<file path="config.mk">
export PLATFORM = asap7
export DESIGN_NAME = add_accum
export DESIGN_NICKNAME = d
export VERILOG_FILES = /design/src/rtl/add_accum.sv
export SDC_FILE = /design/constraint.sdc
export NUM_CORES = 1
export LEC_CHECK = 0
export BUFFER_PORTS_ARGS = -buffer_cell BUFx2_ASAP7_75t_R
export CAP_MARGIN = 20
export CORE_MARGIN = 1.2
export CORE_UTILIZATION = 52
export CORNER = WC
export DETAILED_ROUTE_END_ITERATION = 10
export MAX_ROUTING_LAYER = M5
export PLACE_DENSITY = 0.84
export SLEW_MARGIN = 15
export SYNTH_ARGS = -nofsm -noshare
export SYNTH_HDL_FRONTEND = slang
export SYNTH_SLANG_ARGS = --single-unit
</file>
<file path="constraint.sdc">
# times in ps, capacitances in fF
create_clock -name Clk_In -period 700 [get_ports Clk_In]
set_input_delay 140 -clock Clk_In [delete_from_list [all_inputs] [get_ports Clk_In]]
set_output_delay 140 -clock Clk_In [all_outputs]
set_load 1 [all_outputs]
</file>
<file path="src/rtl/add_accum.sv">
// add_accum: registered LSC+Mul adder with single-add and burst-accumulate modes, handshaked in and out.
// Define ADD_ACCUM_SAT_EN to clamp the accumulator at 2^SUM_W-1 on overflow instead of wrapping.
module add_accum #(
  parameter int A_W   = 4,
  parameter int B_W   = 6,
  parameter int SUM_W = 6,
  parameter int CNT_W = 4
) (
  input  logic             Clk_In,
  input  logic             Rst_In,
  input  logic [A_W-1:0]   LSC_In,
  input  logic [B_W-1:0]   Mul_In,
  input  logic             Mode_In,
  input  logic             Last_In,
  input  logic             In_Valid_In,
  output logic             In_Ready_Out,
  output logic [SUM_W-1:0] Sum_Out,
  output logic             Ovf_Out,
  output logic [CNT_W-1:0] Cnt_Out,
  output logic             Out_Valid_Out,
  input  logic             Out_Ready_In
);
`ifdef ADD_ACCUM_SAT_EN
  localparam bit SAT = 1'b1;
`else
  localparam bit SAT = 1'b0;
`endif
  typedef enum logic [1:0] {IDLE, ACC, HOLD} state_t;
  state_t           state_q;
  logic [SUM_W-1:0] acc_q, sum_q, sum_d;
  logic [CNT_W-1:0] cnt_acc_q, cnt_q, cnt_d;
  logic             ovf_acc_q, ovf_q, ovf_d;
  logic [SUM_W+1:0] raw;
  logic             first, accept, done;
  assign In_Ready_Out  = !Rst_In & (state_q != HOLD | Out_Ready_In);
  assign Out_Valid_Out = state_q == HOLD;
  assign Sum_Out       = sum_q;
  assign Ovf_Out       = ovf_q;
  assign Cnt_Out       = cnt_q;
  // A beat taken outside ACC (IDLE, or HOLD being drained) starts a fresh burst.
  always_comb begin
    first  = state_q != ACC;
    accept = In_Valid_In & In_Ready_Out;
    done   = accept & (Last_In | (first & !Mode_In));
    raw    = (first ? '0 : {2'b00, acc_q}) + (SUM_W+2)'(LSC_In) + (SUM_W+2)'(Mul_In);
    ovf_d  = (!first & ovf_acc_q) | (|raw[SUM_W+1:SUM_W]);
    sum_d  = (SAT && ovf_d) ? '1 : raw[SUM_W-1:0];
    cnt_d  = first ? CNT_W'(1) : (&cnt_acc_q ? cnt_acc_q : cnt_acc_q + 1'b1);
  end
  always_ff @(posedge Clk_In) begin
    if (Rst_In) begin
      state_q   <= IDLE;
      acc_q     <= '0;
      ovf_acc_q <= 1'b0;
      cnt_acc_q <= '0;
      sum_q     <= '0;
      ovf_q     <= 1'b0;
      cnt_q     <= '0;
    end else begin
      if (accept) begin
        acc_q     <= sum_d;
        ovf_acc_q <= ovf_d;
        cnt_acc_q <= cnt_d;
      end
      if (done) begin
        sum_q   <= sum_d;
        ovf_q   <= ovf_d;
        cnt_q   <= cnt_d;
        state_q <= HOLD;
      end else if (accept) begin
        state_q <= ACC;
      end else if (state_q == HOLD && Out_Ready_In) begin
        state_q <= IDLE;
      end
    end
  end
endmodule

</file>
==> flow_summary.toml <==
[grt]
track_usage_pct = 8.05
gr-total-overflow = 0
busiest_layer = "M2"
grt_max_degree = 16
grt_use_m3_pct = 11.8
m2_usage_pct = 14.8
grt_pass1_vias = 1560
m4_usage_pct = 1.79
grt_pass1_wl_um = 703

[placement]
routabilityCongestion = 0.526
place_ws_ps = 52.5
placedInstanceArea_um2 = 26.5
io_buffer_count = 28
dp.cells = 252
dp_hpwl_um = 325

[final_layout]
design_area_um2 = 27.0
post-route-util_pct = 61.7
final_cells = 258
antenna_cells = 0
final_cell_mix = "BUFx2 (35), DFFHQNx1 (24), INVx1 (24)"
area_growth_pct = 11.2
drive_gt1_share_pct = 46.7
final_common_cell = "BUFx2"
nets = 232

[worst_setup_path]
crit_path_end_kind = "flip-flop"
reg2reg_depth = 10
worstPathRequired_ps = 762
path_max_fanout = 6
arrival_ps = 703
critical_path.startpoint_type = "flip-flop"
regToRegEndpoint = "Sum_Out[5]"
regToRegStartpoint = "state_q[0]"
regToRegSetupSlack_ps = 59
critical_path_class = "flip-flop to flip-flop"

[timing]
post-route-period-util_pct = 91.5
max_freq_mhz = 1560
finalClockSkew_ps = 8.01
whs_ps = 92.4
rsz0062_at_grt = "no"
tightest_slew_ps = 216
period_needed_ps = 641
maxSlewHeadroom_pct = 32.6
setup_ws_ps = 59.2
tns_ps = 0
setup_violations = 0
slew_violations = 0
hold_viol_final = 0

[die]
initial_utilization_pct = 55.5
die_x_um = 9.23
num_io_pins = 29
die_h_um = 9.23
die_area_um2 = 85.2
rows = 24
core_um2 = 43.7

[route]
vias_per_cell = 6.62
post_drt_wl_per_cell_um = 1.63
route.m3.wl_um = 194
m4_length_um = 33
routed_wl_um = 421
dr.pass1.iters = 2
postRouteAntennaNets = 0
vias = 1707
drc = 0
drt_iter0_drc = 32
m2_length_um = 179

[job]
maxCapViolCount = 0

[clocking]
cts.path.max_buffers = 2
htree_levels = 1
hold_buffers = 0
worstSkewPairLatency_ps = 76
cts_made_buffers = 3
cts_tree = "built"
cts-root-buf = "BUFx2"
cts_resized = 0
cts_setup_buffers = 0
cts_sinks = 24
path_clk_slew_ps = 67

[worst_hold_path]
hold_depth = 2
min-delay-start = "acc_q[3]"
hp-class = "flip-flop to flip-flop"
hold_path_end = "acc_q[3]"

[yosys]
seq_area_frac_synth_pct = 28.8
avgSynthCellArea_um2 = 0.127
ys_types = 38
ys_seq_elements = 24
netlist_area_um2 = 24.3
syn_inst = 191
syn-num-nets = 212
yosys_warnings = 1

[power]
peakVddDrop_v = 0.000712
p_total_mw = 0.0786
p_leak_nw = 297
power_density_nw_per_um2 = 2910

[run_status]
status = "completed"
==> synthesized netlist by cell type <==
library cell	count	area, um^2
OA221x2	1	0.233
AO21x1	5	0.437
INVx3	3	0.219
INVx2	1	0.0583
AO31x2	4	0.933
NOR2x1	7	0.612
AND4x2	2	0.233
AND2x2	4	0.350
FAx1	5	1.02
MAJx2	1	0.131
DFFHQNx1	24	7.00
AND3x1	5	0.437
AOI22x1	1	0.146
AOI21x1	1	0.117
AO22x1	1	0.131
XNOR2x2	2	0.321
OAI22x1	2	0.292
OA21x2	12	1.22
AOI211x1	1	0.175
OAI21x1	11	1.28
OA211x2	12	1.40
BUFx3	5	0.437
BUFx2	13	0.948
AO211x2	1	0.233
XOR2x2	2	0.321
BUFx6f	1	0.146
OR2x4	1	0.117
OR4x1	4	0.408
OR5x1	2	0.233
AND3x2	1	0.102
OR3x1	6	0.525
INVx1	24	1.05
NAND2x1	12	1.05
OR2x2	7	0.612
OA31x2	4	0.875
AO221x1	1	0.146
OR4x2	1	0.117
AOI221x1	1	0.204
==> flip-flops by register name, summed over array words and instances, names as in the netlist <==
name and cells:
Cnt_Out 4, cnt_acc_q 4, acc_q 6, Sum_Out 6, ovf_acc_q 1, Ovf_Out 1, state_q 2
==> kinds of logic (layout without fill, tap and decap cells) <==
kind of cell               Yosys count  after routing  synth area share [%]
AOI/OAI and AO/OA                   58             58                  32.3
xor gates and xnor gates             4              4                  2.64
adders and majority gates            6              6                  4.74
buffers and inverters               47             66                  11.8
DFF                                 24             24                  28.8
and+or+nand+nor                     52             52                  19.8
==> area by class of cell <==
class / instances / area [um^2]
Timing Repair Buffer: 34 / 2.51
Clock inverter: 1 / 0.0729
Sequential cell: 24 / 7.00
Fill cell: 240 / 16.7
Clock buffer: 3 / 0.219
Tap cell: 48 / 1.40
Inverter: 28 / 1.33
Multi-Input combinational cell: 120 / 14.5
==> per-layer routing <==
layer	part of all wire (%)	vias to the layer above
M1	-	676
M2	43	918
M3	46	97
M4	7.8	16
M5	3.1	0
M6	0	0
M7	0	-
==> power breakdown <==
| part | switching, mW | total [mW] | internal [mW] |
|---|---|---|---|
| logic | 0.0132 | 0.0264 | 0.0129 |
| clock network | 0.0103 | 0.0144 | 0.00401 |
| registers | 0.00222 | 0.0379 | 0.0356 |
==> worst max path at each step <==
stage | slack, ps | from | cells past startpoint | end
after floorplan | 0.4 | state_q[0] | 11 | Sum_Out[5]
after global placement | 62 | Mul_In[1] | 8 | Sum_Out[5]
after detailed placement | 52 | Mul_In[1] | 8 | Sum_Out[5]
after CTS | 57 | state_q[0] | 10 | Sum_Out[5]
after global routing | 27 | state_q[0] | 10 | Sum_Out[5]
final | 59 | state_q[0] | 10 | Sum_Out[5]
==> critical path: stages (launching register included) <==
cell and delay [ps]:
DFFHQNx1 104, INVx3 28, NAND2x2 23, NOR2x1 24, FAx1 144, OR2x2 64
FAx1 53, MAJx2 60, AND3x2 53, OR5x1 36, OA211x2 38
Power figures use the tool's default switching activity.
